**config.mk**
```make
export PLATFORM = ihp-sg13g2
export DESIGN_NAME = mem_boot_loader_flat
export DESIGN_NICKNAME = d
export VERILOG_FILES = /design/src/rtl/mem_boot_loader_if.sv /design/src/rtl/mem_boot_loader.sv /design/src/flat_wrapper.sv
export SDC_FILE = /design/constraint.sdc
export NUM_CORES = 1
export LEC_CHECK = 0
export BUFFER_PORTS_ARGS = -buffer_cell sg13g2_buf_4
export CORE_AREA = 25 25 88 91
export DETAILED_ROUTE_END_ITERATION = 10
export DIE_AREA = 0 0 113 116
export GPL_TIMING_DRIVEN = 0
export PLACE_DENSITY = 0.65
export SLEW_MARGIN = 20
export SYNTH_ARGS = -nofsm -noshare
export SYNTH_HDL_FRONTEND = slang
export SYNTH_SLANG_ARGS = --single-unit
```
**constraint.sdc**
```tcl
create_clock -name clk -period 1.2 [get_ports clk]
set_input_delay 0.18 -clock clk [delete_from_list [all_inputs] [get_ports clk]]
set_output_delay 0.18 -clock clk [all_outputs]
set_load 0.1 [all_outputs]
```
**src/rtl/mem_boot_loader_if.sv**
```systemverilog
// Bundle of the byte stream, CPU and program memory signals around the boot loader.
// slave is the loader's view; master is the surrounding system (stream source, CPU, memory).
interface mem_boot_loader_if #(
    parameter int ADDR_W = 4,
    parameter int DATA_W = 8
);
    logic              in_valid;
    logic [DATA_W-1:0] in_data;
    logic              in_ready;
    logic              start;
    logic              cpu_read;
    logic              cpu_write;
    logic [ADDR_W-1:0] cpu_address;
    logic [DATA_W-1:0] cpu_wdata;
    logic [DATA_W-1:0] cpu_rdata;
    logic              cpu_rst;
    logic              mem_write;
    logic [ADDR_W-1:0] mem_address;
    logic [DATA_W-1:0] mem_wdata;
    logic [DATA_W-1:0] mem_rdata;
    logic              done;
    logic              err;

    modport slave (
        input  in_valid, in_data, start, cpu_read, cpu_write, cpu_address, cpu_wdata, mem_rdata,
        output in_ready, cpu_rdata, cpu_rst, mem_write, mem_address, mem_wdata, done, err
    );

    modport master (
        output in_valid, in_data, start, cpu_read, cpu_write, cpu_address, cpu_wdata, mem_rdata,
        input  in_ready, cpu_rdata, cpu_rst, mem_write, mem_address, mem_wdata, done, err
    );
endinterface

```
**src/rtl/mem_boot_loader.sv**
```systemverilog
// Boot loader: holds the CPU in reset while a byte stream fills program memory, then passes
// the CPU through to memory. Define MEM_BOOT_LOADER_CHECKSUM_EN to add a trailing checksum byte.
module mem_boot_loader #(
    parameter int ADDR_W      = 4,
    parameter int DATA_W      = 8,
    parameter int RELEASE_CYC = 2
) (
    input logic              clk,
    input logic              rst,
    mem_boot_loader_if.slave bus
);
    localparam int DEPTH  = 2 ** ADDR_W;
    localparam int HOLD_W = (RELEASE_CYC > 1) ? $clog2(RELEASE_CYC) : 1;
    localparam logic [ADDR_W-1:0] LAST_ADDR = ADDR_W'(DEPTH - 1);
    localparam logic [HOLD_W-1:0] HOLD_LAST = HOLD_W'(RELEASE_CYC - 1);

    typedef enum logic [2:0] {LOAD, HOLD, RUN, CHK, ERROR} state_t;

    state_t            state;
    logic [ADDR_W-1:0] cnt;
    logic [HOLD_W-1:0] hold_cnt;
    logic              cpu_rst_q;
    logic              done_q;
    logic              ready;
    logic              hs;
    logic              unused_cpu_read;

`ifdef MEM_BOOT_LOADER_CHECKSUM_EN
    logic              err_q;
    logic [DATA_W-1:0] sum;
    logic [DATA_W-1:0] sum_next;

    assign ready    = (state == LOAD) || (state == CHK);
    assign sum_next = sum + bus.in_data;
    assign bus.err  = err_q;
`else
    assign ready    = (state == LOAD);
    assign bus.err  = 1'b0;
`endif

    assign hs              = bus.in_valid & ready;
    assign bus.in_ready    = ready;
    assign bus.cpu_rst     = cpu_rst_q;
    assign bus.done        = done_q;
    assign unused_cpu_read = bus.cpu_read;

    // Sequencer: count stream bytes into memory, hold the CPU for a few cycles, then release it.
    always_ff @(posedge clk) begin
        if (rst) begin
            state     <= LOAD;
            cnt       <= '0;
            hold_cnt  <= '0;
            cpu_rst_q <= 1'b1;
            done_q    <= 1'b0;
`ifdef MEM_BOOT_LOADER_CHECKSUM_EN
            err_q     <= 1'b0;
            sum       <= '0;
`endif
        end else begin
            case (state)
                LOAD: begin
                    if (hs) begin
                        cnt <= cnt + 1'b1;
`ifdef MEM_BOOT_LOADER_CHECKSUM_EN
                        sum <= sum_next;
                        if (cnt == LAST_ADDR) state <= CHK;
`else
                        if (cnt == LAST_ADDR) state <= HOLD;
`endif
                    end
                end
                HOLD: begin
                    if (hold_cnt == HOLD_LAST) begin
                        hold_cnt  <= '0;
                        state     <= RUN;
                        cpu_rst_q <= 1'b0;
                        done_q    <= 1'b1;
                    end else begin
                        hold_cnt <= hold_cnt + 1'b1;
                    end
                end
                RUN: begin
                    if (bus.start) begin
                        state     <= LOAD;
                        cnt       <= '0;
                        cpu_rst_q <= 1'b1;
                        done_q    <= 1'b0;
`ifdef MEM_BOOT_LOADER_CHECKSUM_EN
                        sum       <= '0;
`endif
                    end
                end
`ifdef MEM_BOOT_LOADER_CHECKSUM_EN
                // The extra byte is only summed, never stored; a zero total releases the CPU.
                CHK: begin
                    if (hs) begin
                        if (sum_next == '0) begin
                            state <= HOLD;
                        end else begin
                            state <= ERROR;
                            err_q <= 1'b1;
                        end
                    end
                end
                ERROR: begin
                    if (bus.start) begin
                        state <= LOAD;
                        cnt   <= '0;
                        sum   <= '0;
                        err_q <= 1'b0;
                    end
                end
`endif
                default: state <= LOAD;
            endcase
        end
    end

    // Memory port mux: the loader owns memory until RUN, after which the CPU talks to it directly.
    always_comb begin
        bus.mem_write   = 1'b0;
        bus.mem_address = '0;
        bus.mem_wdata   = '0;
        bus.cpu_rdata   = '0;
        case (state)
            LOAD: begin
                bus.mem_write   = hs;
                bus.mem_address = cnt;
                bus.mem_wdata   = bus.in_data;
            end
            RUN: begin
                bus.mem_write   = bus.cpu_write;
                bus.mem_address = bus.cpu_address;
                bus.mem_wdata   = bus.cpu_wdata;
                bus.cpu_rdata   = bus.mem_rdata;
            end
            default: ;
        endcase
    end
endmodule

```
**src/flat_wrapper.sv**
```systemverilog
// flat-port wrapper written by rule: the top's interface ports become plain ports
module mem_boot_loader_flat 
#(
    parameter int ADDR_W      = 4,
    parameter int DATA_W      = 8,
    parameter int RELEASE_CYC = 2
)
  (clk, rst, bus_in_valid, bus_in_data, bus_start, bus_cpu_read, bus_cpu_write, bus_cpu_address, bus_cpu_wdata, bus_mem_rdata, bus_in_ready, bus_cpu_rdata, bus_cpu_rst, bus_mem_write, bus_mem_address, bus_mem_wdata, bus_done, bus_err);
  mem_boot_loader_if #(.ADDR_W(ADDR_W), .DATA_W(DATA_W)) bus_i ();
  input logic clk;
  input logic rst;
  input wire logic [$bits(bus_i.in_valid)-1:0] bus_in_valid;
  input wire logic [$bits(bus_i.in_data)-1:0] bus_in_data;
  input wire logic [$bits(bus_i.start)-1:0] bus_start;
  input wire logic [$bits(bus_i.cpu_read)-1:0] bus_cpu_read;
  input wire logic [$bits(bus_i.cpu_write)-1:0] bus_cpu_write;
  input wire logic [$bits(bus_i.cpu_address)-1:0] bus_cpu_address;
  input wire logic [$bits(bus_i.cpu_wdata)-1:0] bus_cpu_wdata;
  input wire logic [$bits(bus_i.mem_rdata)-1:0] bus_mem_rdata;
  output wire logic [$bits(bus_i.in_ready)-1:0] bus_in_ready;
  output wire logic [$bits(bus_i.cpu_rdata)-1:0] bus_cpu_rdata;
  output wire logic [$bits(bus_i.cpu_rst)-1:0] bus_cpu_rst;
  output wire logic [$bits(bus_i.mem_write)-1:0] bus_mem_write;
  output wire logic [$bits(bus_i.mem_address)-1:0] bus_mem_address;
  output wire logic [$bits(bus_i.mem_wdata)-1:0] bus_mem_wdata;
  output wire logic [$bits(bus_i.done)-1:0] bus_done;
  output wire logic [$bits(bus_i.err)-1:0] bus_err;
  assign bus_i.in_valid = bus_in_valid;
  assign bus_i.in_data = bus_in_data;
  assign bus_i.start = bus_start;
  assign bus_i.cpu_read = bus_cpu_read;
  assign bus_i.cpu_write = bus_cpu_write;
  assign bus_i.cpu_address = bus_cpu_address;
  assign bus_i.cpu_wdata = bus_cpu_wdata;
  assign bus_i.mem_rdata = bus_mem_rdata;
  assign bus_in_ready = bus_i.in_ready;
  assign bus_cpu_rdata = bus_i.cpu_rdata;
  assign bus_cpu_rst = bus_i.cpu_rst;
  assign bus_mem_write = bus_i.mem_write;
  assign bus_mem_address = bus_i.mem_address;
  assign bus_mem_wdata = bus_i.mem_wdata;
  assign bus_done = bus_i.done;
  assign bus_err = bus_i.err;
  mem_boot_loader #(.ADDR_W(ADDR_W), .DATA_W(DATA_W), .RELEASE_CYC(RELEASE_CYC)) u_core (.clk(clk), .rst(rst), .bus(bus_i));
endmodule
```
**ihp-sg13g2_excerpts/config.mk**
```make
# Some lines of ihp-sg13g2/config.mk
# A value set with ?= is a default, which the design's own settings replace.
export DONT_USE_CELLS += \
sg13g2_lgcp_1 \
sg13g2_sighold \
sg13g2_slgcp_1 \
sg13g2_dfrbp_2
export IO_PLACER_V ?= Metal2
export IO_PLACER_H ?= Metal3
export MIN_ROUTING_LAYER    ?= Metal2
export MAX_ROUTING_LAYER    ?= Metal5
```
**ihp-sg13g2_excerpts/tech.lef**
```lef
# Some lines of ihp-sg13g2/lef/sg13g2_tech.lef
LAYER Metal1
  TYPE ROUTING ;
  DIRECTION HORIZONTAL ;
  PITCH 0.42 ;
  WIDTH 0.16 ;
END Metal1
LAYER Metal2
  TYPE ROUTING ;
  DIRECTION VERTICAL ;
  PITCH 0.48 ;
  WIDTH 0.20 ;
END Metal2
LAYER Metal3
  TYPE ROUTING ;
  DIRECTION HORIZONTAL ;
  PITCH 0.42 ;
  WIDTH 0.20 ;
END Metal3
LAYER Metal4
  TYPE ROUTING ;
  DIRECTION VERTICAL ;
  PITCH 0.48 ;
  WIDTH 0.20 ;
END Metal4
LAYER Metal5
  TYPE ROUTING ;
  DIRECTION HORIZONTAL ;
  PITCH 0.42 ;
  WIDTH 0.20 ;
END Metal5
# Some lines of ihp-sg13g2/lef/sg13g2_stdcell.lef
SITE CoreSite
  CLASS CORE ;
  SIZE 0.48 BY 3.78 ;
END CoreSite
```
**ihp-sg13g2_excerpts/setRC.tcl**
```tcl
# Some lines of ihp-sg13g2/setRC.tcl
# Resistance in kohm and capacitance in pF, per um of wire. Final timing uses extracted values instead.
set_layer_rc -layer Metal2 -resistance 2.53519E-03 -capacitance 1.69121E-04
set_layer_rc -layer Metal3 -resistance 1.54329E-03 -capacitance 1.82832E-04
set_layer_rc -layer Metal4 -resistance 6.31424E-04 -capacitance 1.66454E-04
set_layer_rc -layer Metal5 -resistance 6.84051E-04 -capacitance 8.57431E-05
set_wire_rc -signal -resistance 2.07259E-03 -capacitance 1.73072E-04
set_wire_rc -clock -resistance 2.48603E-03 -capacitance 1.44812E-04
```
**ihp-sg13g2_excerpts/cells.lib**
```liberty
/* Parts of the Liberty data used for synthesis and timing (excerpt, values as in the source).
   Cells: for some kinds of gate, the type with the most instances after synthesis (run 1). It also
   covers part of the worst setup path after synthesis (run 1). Some of that path's arcs have their
   delay table, with only the index points near the path's slews and loads. Further tables are
   examples, with their first few index points only. Other cells, attributes and tables are omitted.
   */
/* ihp-sg13g2/lib/sg13g2_stdcell_typ_1p20V_25C.lib */
library (sg13g2_stdcell_typ_1p20V_25C) {
  delay_model : table_lookup;
  capacitive_load_unit (1,pf);
  leakage_power_unit : "1pW";
  time_unit : "1ns";
  voltage_unit : "1V";
  input_threshold_pct_fall : 50;
  input_threshold_pct_rise : 50;
  nom_temperature : 25;
  nom_voltage : 1.2;
  output_threshold_pct_fall : 50;
  output_threshold_pct_rise : 50;
  slew_lower_threshold_pct_fall : 20;
  slew_lower_threshold_pct_rise : 20;
  slew_upper_threshold_pct_fall : 80;
  slew_upper_threshold_pct_rise : 80;
  operating_conditions (sg13g2_stdcell_typ_1p20V_25C) {
    process : 1;
    temperature : 25;
    voltage : 1.2;
  }
  power_lut_template (POWER_7x7ds1) {
    variable_1 : input_transition_time;
    variable_2 : total_output_net_capacitance;
  }
  lu_table_template (TIMING_DELAY_7x7ds1) {
    variable_1 : input_net_transition;
    variable_2 : total_output_net_capacitance;
  }
  power_lut_template (passive_POWER_7x1ds1) {
    variable_1 : input_transition_time;
  }
  cell (sg13g2_a21oi_1) {
    area : 9.072;
    cell_leakage_power : 114.477;
    pin (Y) {
      direction : "output";
      function : "!((A1*A2)+B1)";
      timing () {
        related_pin : "A2";
        timing_sense : negative_unate;
        timing_type : combinational;
        cell_rise (TIMING_DELAY_7x7ds1) {
          index_1 ("0.0186, 0.0966, 0.174");
          index_2 ("0.039, 0.0648, 0.108");
          values ( \
            "0.276798, 0.42621, 0.675843", \
            "0.310125, 0.459486, 0.709508", \
            "0.338835, 0.488364, 0.738427" \
          );
        }
      }
      internal_power () {
        related_pin : "B1";
        rise_power (POWER_7x7ds1) {
          index_1 ("0.0186, 0.0966");
          index_2 ("0.001, 0.0234");
          values ( \
            "0.00220478, 0.00264468", \
            "0.00214634, 0.00240001" \
          );
        }
      }
    }
    pin (A1) {
      direction : "input";
      capacitance : 0.00301392;
      rise_capacitance : 0.00298592;
      fall_capacitance : 0.00304192;
    }
    pin (A2) {
      direction : "input";
      capacitance : 0.00304949;
      rise_capacitance : 0.00309582;
      fall_capacitance : 0.00300316;
    }
    pin (B1) {
      direction : "input";
      capacitance : 0.00287829;
      rise_capacitance : 0.0029488;
      fall_capacitance : 0.00280779;
    }
  }
  cell (sg13g2_and2_1) {
    area : 9.072;
    cell_leakage_power : 137.61;
    pin (X) {
      direction : "output";
      function : "(A*B)";
    }
    pin (A) {
      direction : "input";
      capacitance : 0.00254256;
      rise_capacitance : 0.00254437;
      fall_capacitance : 0.00254074;
    }
    pin (B) {
      direction : "input";
      capacitance : 0.00253612;
      rise_capacitance : 0.0025895;
      fall_capacitance : 0.00248274;
    }
  }
  cell (sg13g2_buf_1) {
    area : 7.2576;
    pin (X) {
      direction : "output";
      function : "A";
      timing () {
        related_pin : "A";
        timing_sense : positive_unate;
        timing_type : combinational;
        cell_fall (TIMING_DELAY_7x7ds1) {
          index_1 ("0.0186, 0.0966, 0.174");
          index_2 ("0.001, 0.0234, 0.039");
          values ( \
            "0.0526983, 0.107891, 0.142774", \
            "0.0854813, 0.142136, 0.177085", \
            "0.105421, 0.163464, 0.198522" \
          );
        }
      }
    }
    pin (A) {
      direction : "input";
      capacitance : 0.00226339;
      rise_capacitance : 0.00229273;
      fall_capacitance : 0.00223405;
    }
  }
  cell (sg13g2_dfrbpq_1) {
    area : 48.9888;
    cell_leakage_power : 510.516;
    pin (Q) {
      direction : "output";
      function : "IQ";
      timing () {
        related_pin : "CLK";
        timing_sense : non_unate;
        timing_type : rising_edge;
        cell_fall (TIMING_DELAY_7x7ds1) {
          index_1 ("0.0186, 0.0966");
          index_2 ("0.001, 0.0234");
          values ( \
            "0.154285, 0.209118", \
            "0.191894, 0.246853" \
          );
        }
      }
    }
    pin (CLK) {
      direction : "input";
      capacitance : 0.00276968;
      rise_capacitance : 0.00296935;
      fall_capacitance : 0.00253673;
      internal_power () {
        rise_power (passive_POWER_7x1ds1) {
          index_1 ("0.0186, 0.0966, 0.174");
          values ( \
            "0.0110468, 0.0106605, 0.0106869" \
          );
        }
      }
    }
    pin (D) {
      direction : "input";
      capacitance : 0.00141962;
      rise_capacitance : 0.00140953;
      fall_capacitance : 0.00142972;
    }
    pin (RESET_B) {
      direction : "input";
      capacitance : 0.00508666;
      rise_capacitance : 0.00509659;
      fall_capacitance : 0.00507838;
    }
    ff (IQ,IQN) {
      clear : "RESET_B'";
      clocked_on : "CLK";
      next_state : "D";
    }
  }
  cell (sg13g2_nand2_1) {
    area : 7.2576;
    cell_leakage_power : 81.2456;
    pin (Y) {
      direction : "output";
      function : "!(A*B)";
    }
    pin (A) {
      direction : "input";
      capacitance : 0.00288593;
      rise_capacitance : 0.00292764;
      fall_capacitance : 0.00284422;
    }
    pin (B) {
      direction : "input";
      capacitance : 0.00297812;
      rise_capacitance : 0.00309603;
      fall_capacitance : 0.0028602;
    }
  }
  cell (sg13g2_nand2b_1) {
    area : 9.072;
    pin (Y) {
      direction : "output";
      function : "!(!A_N*B)";
      timing () {
        related_pin : "A_N";
        timing_sense : positive_unate;
        timing_type : combinational;
        cell_fall (TIMING_DELAY_7x7ds1) {
          index_1 ("0.0186, 0.0966");
          index_2 ("0.001, 0.0234, 0.039");
          values ( \
            "0.0626503, 0.158686, 0.222765", \
            "0.0948581, 0.191487, 0.25572" \
          );
        }
      }
    }
    pin (A_N) {
      direction : "input";
      capacitance : 0.00224218;
      rise_capacitance : 0.0022721;
      fall_capacitance : 0.00221226;
    }
    pin (B) {
      direction : "input";
      capacitance : 0.00302537;
      rise_capacitance : 0.00314371;
      fall_capacitance : 0.00290704;
    }
  }
}
```
# Cells and area after synthesis (run 1), for the excerpt's cell types
[synth_cells_by_type] cell="a21oi_1" n=23 area_um2=208.7
[synth_cells_by_type] cell="nand2_1" n=20 area_um2=145.2
[synth_cells_by_type] cell="nand2b_1" n=17 area_um2=154.2
[synth_cells_by_type] cell="dfrbpq_1" n=9 area_um2=440.9
[synth_cells_by_type] cell="and2_1" n=8 area_um2=72.6
[synth_cells_by_type] cell="buf_1" n=6 area_um2=43.5
[synth_cells_by_type] cell="other types (18)" n=30 area_um2=308.4
[synth_cells_by_type] cell="all cells" n=113 area_um2=1373.5

# Slew, load and delay along the worst setup path after synthesis (run 1)
# OpenSTA, ideal clock, no wires.
[synth_path_start] kind="register to output" launch_clk_at_ns=0.0000
[synth_path_arcs] cell="dfrbpq_1" pins="CLK to Q" edges="rise to fall" input_slew_ns=0.0000 output_load_pF=0.0084 arc_delay_ns=0.1635 t_out_ns=0.1635
[synth_path_arcs] cell="buf_8" pins="A to X" edges="fall to fall" input_slew_ns=0.0358 output_load_pF=0.0286 arc_delay_ns=0.0810 t_out_ns=0.2445
[synth_path_arcs] cell="buf_1" pins="A to X" edges="fall to fall" input_slew_ns=0.0268 output_load_pF=0.0257 arc_delay_ns=0.1166 t_out_ns=0.3611
[synth_path_arcs] cell="nand2b_1" pins="A_N to Y" edges="fall to fall" input_slew_ns=0.0867 output_load_pF=0.0030 arc_delay_ns=0.0994 t_out_ns=0.4605
[synth_path_arcs] cell="a21oi_1" pins="A2 to Y" edges="fall to rise" input_slew_ns=0.0366 output_load_pF=0.1000 arc_delay_ns=0.6374 t_out_ns=1.0978
[synth_path_end] arrival_ns=1.0978 required_ns=1.0200 path_slack_ns=-0.0778

==> results of run 1 <==
[stage by stage]
stage          cell area, µm²  hold slack (ns)  std cells  setup TNS, ns
6_report                 2690            0.156        189              0
5_1_grt                  2690            0.152        189              0
3_5_place_dp             2290            0.325        184         -0.386
2_1_floorplan            1440            0.285        121         -0.901
3_3_place_gp             2240            0.319        176              0
4_1_cts                  2620            0.154        189       -0.00955
[state kept, by name, indices dropped and copies added (netlist names)]
register / count
u_core.bus.done: 1
u_core.cnt: 4
u_core.bus.cpu_rst: 1
u_core.state: 2
u_core.hold_cnt: 1
[final cells by class]
cell class,count,area (µm²)
Inverter,5,27.2
Multi-Input combinational cell,89,875
Timing Repair Buffer,65,1160
Sequential cell,9,443
Fill cell,194,1320
Tie cell,10,72.6
Clock buffer,3,27.2
Buffer,7,85.3
Clock inverter,1,5.44
[Yosys cell counts]
master / n / area, µm²
a21oi_1: 23 / 209
nand2_1: 20 / 145
nand2b_1: 17 / 154
dfrbpq_1: 9 / 441
and2_1: 8 / 72.6
buf_1: 6 / 43.5
inv_1: 5 / 27.2
o21ai_1: 4 / 36.3
nor2_1: 3 / 21.8
mux2_1: 2 / 36.3
nand4_1: 2 / 21.8
or2_1: 2 / 18.1
a21o_1: 1 / 12.7
a21oi_2: 1 / 14.5
a221oi_1: 1 / 14.5
and3_1: 1 / 12.7
buf_2: 1 / 9.07
buf_8: 1 / 23.6
nand3_1: 1 / 9.07
nor2_2: 1 / 10.9
nor2b_2: 1 / 12.7
or3_1: 1 / 12.7
tiehi: 1 / 7.26
tielo: 1 / 7.26
[critical path, delay by kind of cell, from the launching register on]
family / cells / cell delay (ns)
simple gates: 2 / 0.23
buf+inv: 3 / 0.31
flops: 1 / 0.23
[final timing paths]
path | start | to | cells after the start
max reg2reg | u_core.state[1]$_SDFFE_PP0P_ | u_core.cnt[3]$_SDFFE_PP0P_ | 6
max | u_core.state[1]$_SDFFE_PP0P_ | bus_cpu_rdata[3] | 5
min | rst | u_core.state[1]$_SDFFE_PP0P_ | 2
min reg2reg | u_core.bus.done$_SDFFE_PP0P_ | u_core.bus.done$_SDFFE_PP0P_ | 2
[per-layer routing]
metal	global-route usage (%)	share of wire, %
Metal2	14.0	54
Metal3	8.23	45
Metal4	0	1.4
Metal5	0	0
[cell families after synthesis]
| logic type | after synthesis |
|---|---|
| multiplexers | 2 |
| AND/OR/NAND/NOR | 57 |
| other | 2 |
| buffers and inverters | 13 |
| flip-flops | 9 |
| AO/OA/AOI/OAI | 30 |
[power breakdown]
group          switching [mW]  internal [mW]
Sequential            0.00447          0.404
Clock                  0.0752         0.0524
Combinational           0.122          0.107
[what timing repair did]
action                                  CTS  global route
hold buffers                              0             0
endpoints found under the setup margin   21            21
resized for setup                        41            12
gates cloned                              0             0
pin swaps                                 0             1
setup buffers                             1             1
==> flow_metrics.tcl, run 1 <==
set metrics [dict create \
    status "finished, final reports clean" \
    final_cell_mix "36 x buf_4, 28 x buf_8, 20 x nand2_1" \
    dieArea_um2 13100 \
    synth_comb_area_leader "simple AND/OR/NAND/NOR gates" \
    fanout_violations 0 \
    antennaDiodeCount 0 \
    critPathMaxFanout 8 \
    cts_buffers 3 \
    synth_area_um2 1370 \
    clkSinkCount 9 \
    final_common_cell "buf_4" \
    wirelength_um 5140 \
    synth-simple-area-share_pct 35.8 \
    synth_compound_area_share_pct 20.9 \
    cellLeakagePower_nw 115 \
    syn_to_final_growth_pct 96.0 \
    ioPinCount 59 \
    grt_pass1_vias 1024 \
    worstSetupPathType "reg -> out" \
    wl_metal2_um 2760 \
    timing.final.ws_setup_ns 0.0702 \
    synth_cells 113 \
    worst_slew_pin_slew_ns 0.148 \
    muxShareOfSynthArea_pct 2.64 \
    post_synth_xor_area_fraction_pct 0 \
    maxSlewHeadroom_pct 94.1 \
    powerDensity_nw_per_um2 284 \
    grt_start_max_net_pins 9 \
    power_mw 0.765 \
    die_h_um 116 \
    wl_metal3_um 2320 \
    num_tap_cells 0 \
    grt_first_pass_wirelength_um 7600 \
    ys_warn_count 1 \
    num_vias 998 \
    vias_per_cell 5.28 \
    antenna_found_initial 0 \
    detail_route.wl_per_cell_um 27.2 \
    metal4WireLength_um 72 \
    hold_violations 0 \
    critPathLaunchType "flop" \
    post-route-period-util_pct 94.1 \
    nets 224 \
    drive_gt1_share_pct 43.9 \
    ys_seq_area_share_pct 32.1 \
    hpwl_um 4110 \
    grtUsageTotal_pct 5.42 \
    gp_congestion 0.585 \
    die_x_um 113 \
    ir_worst_vdd_mv 2.99 \
    end_kind "output port" \
    clk_pin_slew_ns 0.06 \
    cts_tree "built" \
    clock-skew-final_ns 0.00386 \
    drc 0 \
    first_pass_iters 4 \
    fmax_ghz 0.885 \
    rows 17 \
    r2r_setup_slack_ns 0.26 \
    hold_path.class "in -> reg" \
    cpMostUsedCell "buf_8" \
    crit_arrival_ns 0.95 \
    crit_chain "buf_8 -> nor2b_2 -> buf_8 -> and2_1 -> buf_8" \
    clock_latency_ns 0.17 \
    synth_seq_cells 9 \
    max_cap_viol_count 0 \
    h-tree-depth 1 \
    start_util_pct 34.3 \
    ys_types 24 \
    coreArea_um2 4010 \
    post_synth.cell_area_avg_um2 12.2 \
    period_needed_ns 1.13 \
    ctsRootBufferMaster "buf_2" \
    slowest_delay_ns 0.23 \
    place_ws_ns -0.0387 \
    fin_util_pct 67.1 \
    cts_buffer_depth 2 \
    rsz0062_at_grt "no" \
    slowest_stage "dfrbpq_1" \
    setup_violations 0 \
    overflow 0 \
    postRouteAntennaNets 0 \
    io_buffers 55 \
    drtIter0Drc 45 \
    slew_violations 0 \
    required_ns 1.02 \
]
(Power assumes the default switching activity.)
==> inputs of run 2 (changes only) <==
--- a/config.mk
+++ b/config.mk
@@ -6,11 +6,13 @@
 export NUM_CORES = 1
 export LEC_CHECK = 0
 export BUFFER_PORTS_ARGS = -buffer_cell sg13g2_buf_4
-export CORE_AREA = 25 25 88 91
+export CELL_PAD_IN_SITES_DETAIL_PLACEMENT = 0
+export CELL_PAD_IN_SITES_GLOBAL_PLACEMENT = 1
+export CORE_MARGIN = 25
+export CORE_UTILIZATION = 32
 export DETAILED_ROUTE_END_ITERATION = 10
-export DIE_AREA = 0 0 113 116
 export GPL_TIMING_DRIVEN = 0
-export PLACE_DENSITY = 0.65
+export PLACE_DENSITY = 0.84
 export SLEW_MARGIN = 20
 export SYNTH_ARGS = -nofsm -noshare
 export SYNTH_HDL_FRONTEND = slang
==> constraint.sdc (replaced) <==
create_clock -name clk -period 1.4 [get_ports clk]
set_input_delay 0.21 -clock clk [delete_from_list [all_inputs] [get_ports clk]]
set_output_delay 0.21 -clock clk [all_outputs]
set_load 0.1 [all_outputs]
==> flow_metrics.tcl, run 2 (synthesis results as in run 1) <==
set metrics [dict create \
    hold_violations 0 \
    hpwl_um 4250 \
    dieArea_um2 13300 \
    cellLeakagePower_nw 109 \
    final_common_cell "buf_4" \
    slowest_stage "dfrbpq_1" \
    period_needed_ns 1.32 \
    max_cap_viol_count 0 \
    num_vias 968 \
    vias_per_cell 5.09 \
    start_util_pct 35.0 \
    worstSetupPathType "reg -> out" \
    multi_input_area_um2 820 \
    clock-skew-final_ns 0.00319 \
    detail_route.wl_per_cell_um 25.8 \
    fillers 228 \
    gp_congestion 0.587 \
    setup_violations 0 \
    num_tap_cells 0 \
    finish.instance_area_um2 2490 \
    crit_family "buffers and inverters" \
    h-tree-depth 1 \
    regMostFlops "u_core.cnt" \
    clk_pin_slew_ns 0.06 \
    postRouteAntennaNets 0 \
    cts_buffer_depth 2 \
    antennaDiodeCount 0 \
    rsz0062_at_grt "yes" \
    post-route-period-util_pct 94.2 \
    slowest_delay_ns 0.20 \
    coreArea_um2 3920 \
    top_regs "u_core.cnt: 4 flops, u_core.state: 2 flops" \
    die_x_um 116 \
    grt_pass1_vias 1004 \
    first_pass_iters 4 \
    die_h_um 116 \
    path_buf_inv 5 \
    antenna_found_initial 0 \
    seqCellArea_um2 441 \
    ir_worst_vdd_mv 2.86 \
    cts_tree "built" \
    clock_latency_ns 0.17 \
    timing.final.ws_setup_ns 0.0818 \
    cpMostUsedCell "buf_8" \
    postPlaceCellArea_um2 2290 \
    worst_slew_pin_slew_ns 0.157 \
    clkSinkCount 9 \
    wirelength_um 4910 \
    power_mw 0.645 \
    powerDensity_nw_per_um2 258 \
    grt_start_max_net_pins 9 \
    ctsRootBufferMaster "buf_2" \
    status "finished, final reports clean" \
    hold_path.class "in -> reg" \
    io_buffers 55 \
    tns_ns 0 \
    largest_register_ffs 4 \
    maxSlewHeadroom_pct 93.8 \
    drtIter0Drc 83 \
    syn_to_final_growth_pct 81.6 \
    critPathLaunchType "flop" \
    nets 225 \
    grt_first_pass_wirelength_um 7380 \
    ctsHoldBuffers 0 \
    place_ws_ns 0.108 \
    drc 0 \
    ioPinCount 59 \
    drive_gt1_share_pct 37.9 \
    rows 16 \
    grtUsageTotal_pct 5.03 \
    final_cell_mix "46 x buf_4, 22 x a21oi_1, 20 x nand2_1" \
    critPathMaxFanout 8 \
    slew_violations 0 \
    fanout_violations 0 \
    cts_buffers 3 \
    fmax_ghz 0.759 \
    overflow 0 \
    end_kind "output port" \
    required_ns 1.19 \
    crit_arrival_ns 1.11 \
    crit_chain "buf_8 -> buf_2 -> buf_1 -> buf_4 -> nand2_1 -> a21oi_1 -> buf_8" \
]
-- run 2: per-stage QoR --
step	hold slack (ns)	cells	utilization, %
finish	0.193	190	63.7
global route	0.203	190	63.7
CTS	0.201	188	60.6
detailed placement	0.327	184	58.4
global placement	0.316	176	56.9
floorplan	0.300	121	-
-- run 2: worst paths after layout --
| check | from | endpoint | slack (ns) | depth (start not counted) |
|---|---|---|---|---|
| worst min register to register | u_core.bus.done$_SDFFE_PP0P_ | u_core.bus.done$_SDFFE_PP0P_ | 0.34 | 2 |
| worst min-delay path | rst | u_core.bus.done$_SDFFE_PP0P_ | 0.19 | 2 |
| worst max-delay path | u_core.state[1]$_SDFFE_PP0P_ | bus_mem_write | 0.08 | 7 |
| worst max register to register | u_core.state[1]$_SDFFE_PP0P_ | u_core.cnt[3]$_SDFFE_PP0P_ | 0.45 | 6 |
-- run 2: routing by layer --
layer | wire length, µm | track usage [%] | vias up | part of all wire (%)
Metal1 | - | - | 520 | -
Metal4 | 38 | 0 | 2 | 0.77
Metal5 | 3 | 0 | - | 0.061
Metal2 | 2550 | 12.1 | 437 | 52
Metal3 | 2310 | 8.43 | 9 | 47
-- run 2: repair_timing --
item | 4_1_cts | 5_1_grt
gates cloned | 0 | 0
setup buffers | 0 | 2
endpoints found under the hold margin | 0 | 0
endpoints found under the setup margin | 18 | 18
resized for setup | 10 | 16
-- run 2: area by class of cell --
type | count | share of cell area [%]
Timing Repair Buffer | 65 | 40.9
Clock inverter | 1 | 0.218
Sequential cell | 9 | 17.7
Inverter | 5 | 1.09
Clock buffer | 3 | 1.09
Multi-Input combinational cell | 89 | 32.9
Tie cell | 10 | 2.91
Buffer | 8 | 3.20
-- run 2: report_power, final --
| group | switching [mW] | total (mW) | internal [mW] |
|---|---|---|---|
| clock | 0.0631 | 0.108 | 0.0449 |
| combinational | 0.100 | 0.186 | 0.0856 |
| sequential | 0.00403 | 0.351 | 0.347 |
==> inputs of run 3 (changes only) <==
--- a/config.mk
+++ b/config.mk
@@ -9,10 +9,11 @@
 export CELL_PAD_IN_SITES_DETAIL_PLACEMENT = 0
 export CELL_PAD_IN_SITES_GLOBAL_PLACEMENT = 1
 export CORE_MARGIN = 25
-export CORE_UTILIZATION = 32
+export CORE_UTILIZATION = 33
+export CTS_BUF_LIST = sg13g2_buf_4
 export DETAILED_ROUTE_END_ITERATION = 10
 export GPL_TIMING_DRIVEN = 0
-export PLACE_DENSITY = 0.84
+export PLACE_DENSITY = 0.86
 export SLEW_MARGIN = 20
 export SYNTH_ARGS = -nofsm -noshare
 export SYNTH_HDL_FRONTEND = slang
==> constraint.sdc (replaced) <==
create_clock -name clk -period 1.4 [get_ports clk]
set_input_delay 0.21 -clock clk [delete_from_list [all_inputs] [get_ports clk]]
set_output_delay 0.21 -clock clk [all_outputs]
set_load 0.01 [all_outputs]
==> flow_metrics.tcl, run 3 (synthesis results as in run 1) <==
set metrics [dict create \
    status "finished, final reports clean" \
    maxSlewHeadroom_pct 93.5 \
    worstSetupPathType "reg -> out" \
    die_x_um 115 \
    hold_violations 0 \
    postRouteAntennaNets 0 \
    clk_pin_slew_ns 0.04 \
    drive_gt1_share_pct 36.2 \
    syn_to_final_growth_pct 70.8 \
    overflow 0 \
    slowest_delay_ns 0.22 \
    power_mw 0.603 \
    post-route-period-util_pct 92.1 \
    ctsHoldBuffers 0 \
    grt_pass1_vias 983 \
    r2r_setup_slack_ns 0.43 \
    cts_tree "built" \
    grtUsageTotal_pct 5.07 \
    cts_setup_buffers 0 \
    end_kind "output port" \
    grt_start_max_net_pins 9 \
    antennaDiodeCount 0 \
    rows 16 \
    io_buffers 55 \
    coreArea_um2 3860 \
    h-tree-depth 1 \
    wl_metal2_um 2340 \
    die_h_um 115 \
    period_needed_ns 1.29 \
    start_util_pct 35.6 \
    crit_arrival_ns 1.08 \
    critPathMaxFanout 8 \
    metal4WireLength_um 57 \
    final_cell_mix "58 x buf_4, 23 x a21oi_1, 20 x nand2_1" \
    crit_chain "buf_2 -> buf_1 -> buf_1 -> buf_2 -> a21oi_1 -> buf_4" \
    grt_first_pass_wirelength_um 7060 \
    largest_register_ffs 4 \
    combPwrFrac_pct 17.8 \
    clock_latency_ns 0.17 \
    antenna_found_initial 0 \
    regMostFlops "u_core.cnt" \
    num_tap_cells 0 \
    hpwl_um 4230 \
    ir_worst_vdd_mv 4.77 \
    cts_buffers 3 \
    slew_violations 0 \
    powerDensity_nw_per_um2 257 \
    worst_slew_pin_slew_ns 0.162 \
    dieArea_um2 13100 \
    rsz0062_at_grt "no" \
    vias_per_cell 5.26 \
    nets 223 \
    clock-skew-final_ns 0.00178 \
    max_cap_viol_count 0 \
    wl_metal3_um 2410 \
    internal-power_mw 0.500 \
    detail_route.wl_per_cell_um 25.6 \
    swShare_pct 17.1 \
    first_pass_iters 4 \
    pwr-share-seq_pct 58.4 \
    cts_buffer_depth 2 \
    clockPowerShare_pct 23.8 \
    switchingPower_mw 0.103 \
    top_regs "u_core.cnt: 4 flops, u_core.state: 2 flops" \
    fmax_ghz 0.775 \
    cellLeakagePower_nw 113 \
    clkSinkCount 9 \
    hold_path.class "in -> reg" \
    fanout_violations 0 \
    critPathLaunchType "flop" \
    slowest_stage "dfrbpq_1" \
    setup_violations 0 \
    wirelength_um 4810 \
    required_ns 1.19 \
    drtIter0Drc 71 \
    final_common_cell "buf_4" \
    drc 0 \
    tns_ns 0 \
    gp_congestion 0.562 \
    num_vias 989 \
    ctsRootBufferMaster "buf_4" \
    ioPinCount 59 \
]
run 3: final cells by class:
cell class,count,area (µm²)
Fill cell,218,1520
Multi-Input combinational cell,89,815
Sequential cell,9,441
Tie cell,10,72.6
Clock inverter,1,5.44
Clock buffer,3,43.5
Buffer,8,76.2
Timing Repair Buffer,63,865
Inverter,5,27.2
run 3: path summary, 6_finish.rpt:
kind / endpoint / depth (start not counted) / startpoint
max: bus_mem_wdata[1] / 6 / u_core.state[0]$_SDFFE_PP0P_
min: u_core.bus.done$_SDFFE_PP0P_ / 2 / rst
max reg2reg: u_core.state[1]$_SDFFE_PP0P_ / 6 / u_core.state[1]$_SDFFE_PP0P_
min reg2reg: u_core.bus.cpu_rst$_SDFFE_PP1P_ / 2 / u_core.bus.cpu_rst$_SDFFE_PP1P_
run 3: power by group through the flow:
stage / combinational (mW) / sequential [mW] / clock (mW)
final: 0.107 / 0.353 / 0.144
after global placement: 0.104 / 0.357 / 0
after CTS: 0.107 / 0.353 / 0.148
after global routing: 0.116 / 0.353 / 0.159
after floorplan: 0.0305 / 0.356 / 0
after detailed placement: 0.107 / 0.357 / 0
run 3: critical path, delay by kind of cell (launching register included):
family	cells	cell delay (ns)
buffers and inverters	5	0.64
DFF	1	0.22
AOI/OAI and AO/OA	1	0.06
run 3: routing by layer:
layer	share of wire, %	GRT usage (%)	vias up
Metal4	1.2	0	0
Metal3	50	8.61	15
Metal2	49	12.0	455
Metal1	-	-	519
Metal5	0	0	-
run 3: per-stage QoR:
| stage | worst slack (ns) | utilization (%) | cells | hold slack [ns] | cell area, µm² |
|---|---|---|---|---|---|
| after floorplan | 0.615 | - | 121 | 0.300 | 1430 |
| after global placement | 0.446 | 57.8 | 176 | 0.318 | 2230 |
| after detailed placement | 0.182 | 59.3 | 184 | 0.323 | 2290 |
| after CTS | 0.00718 | 60.6 | 188 | 0.194 | 2340 |
| after global routing | 0.00418 | 60.8 | 188 | 0.212 | 2350 |
| final | 0.110 | 60.8 | 188 | 0.210 | 2350 |
run 3: repair_timing:
| action | CTS | global route |
|---|---|---|
| endpoints found under the hold margin | 0 | 0 |
| resized for setup | 1 | 4 |
| setup endpoints to repair | 1 | 17 |
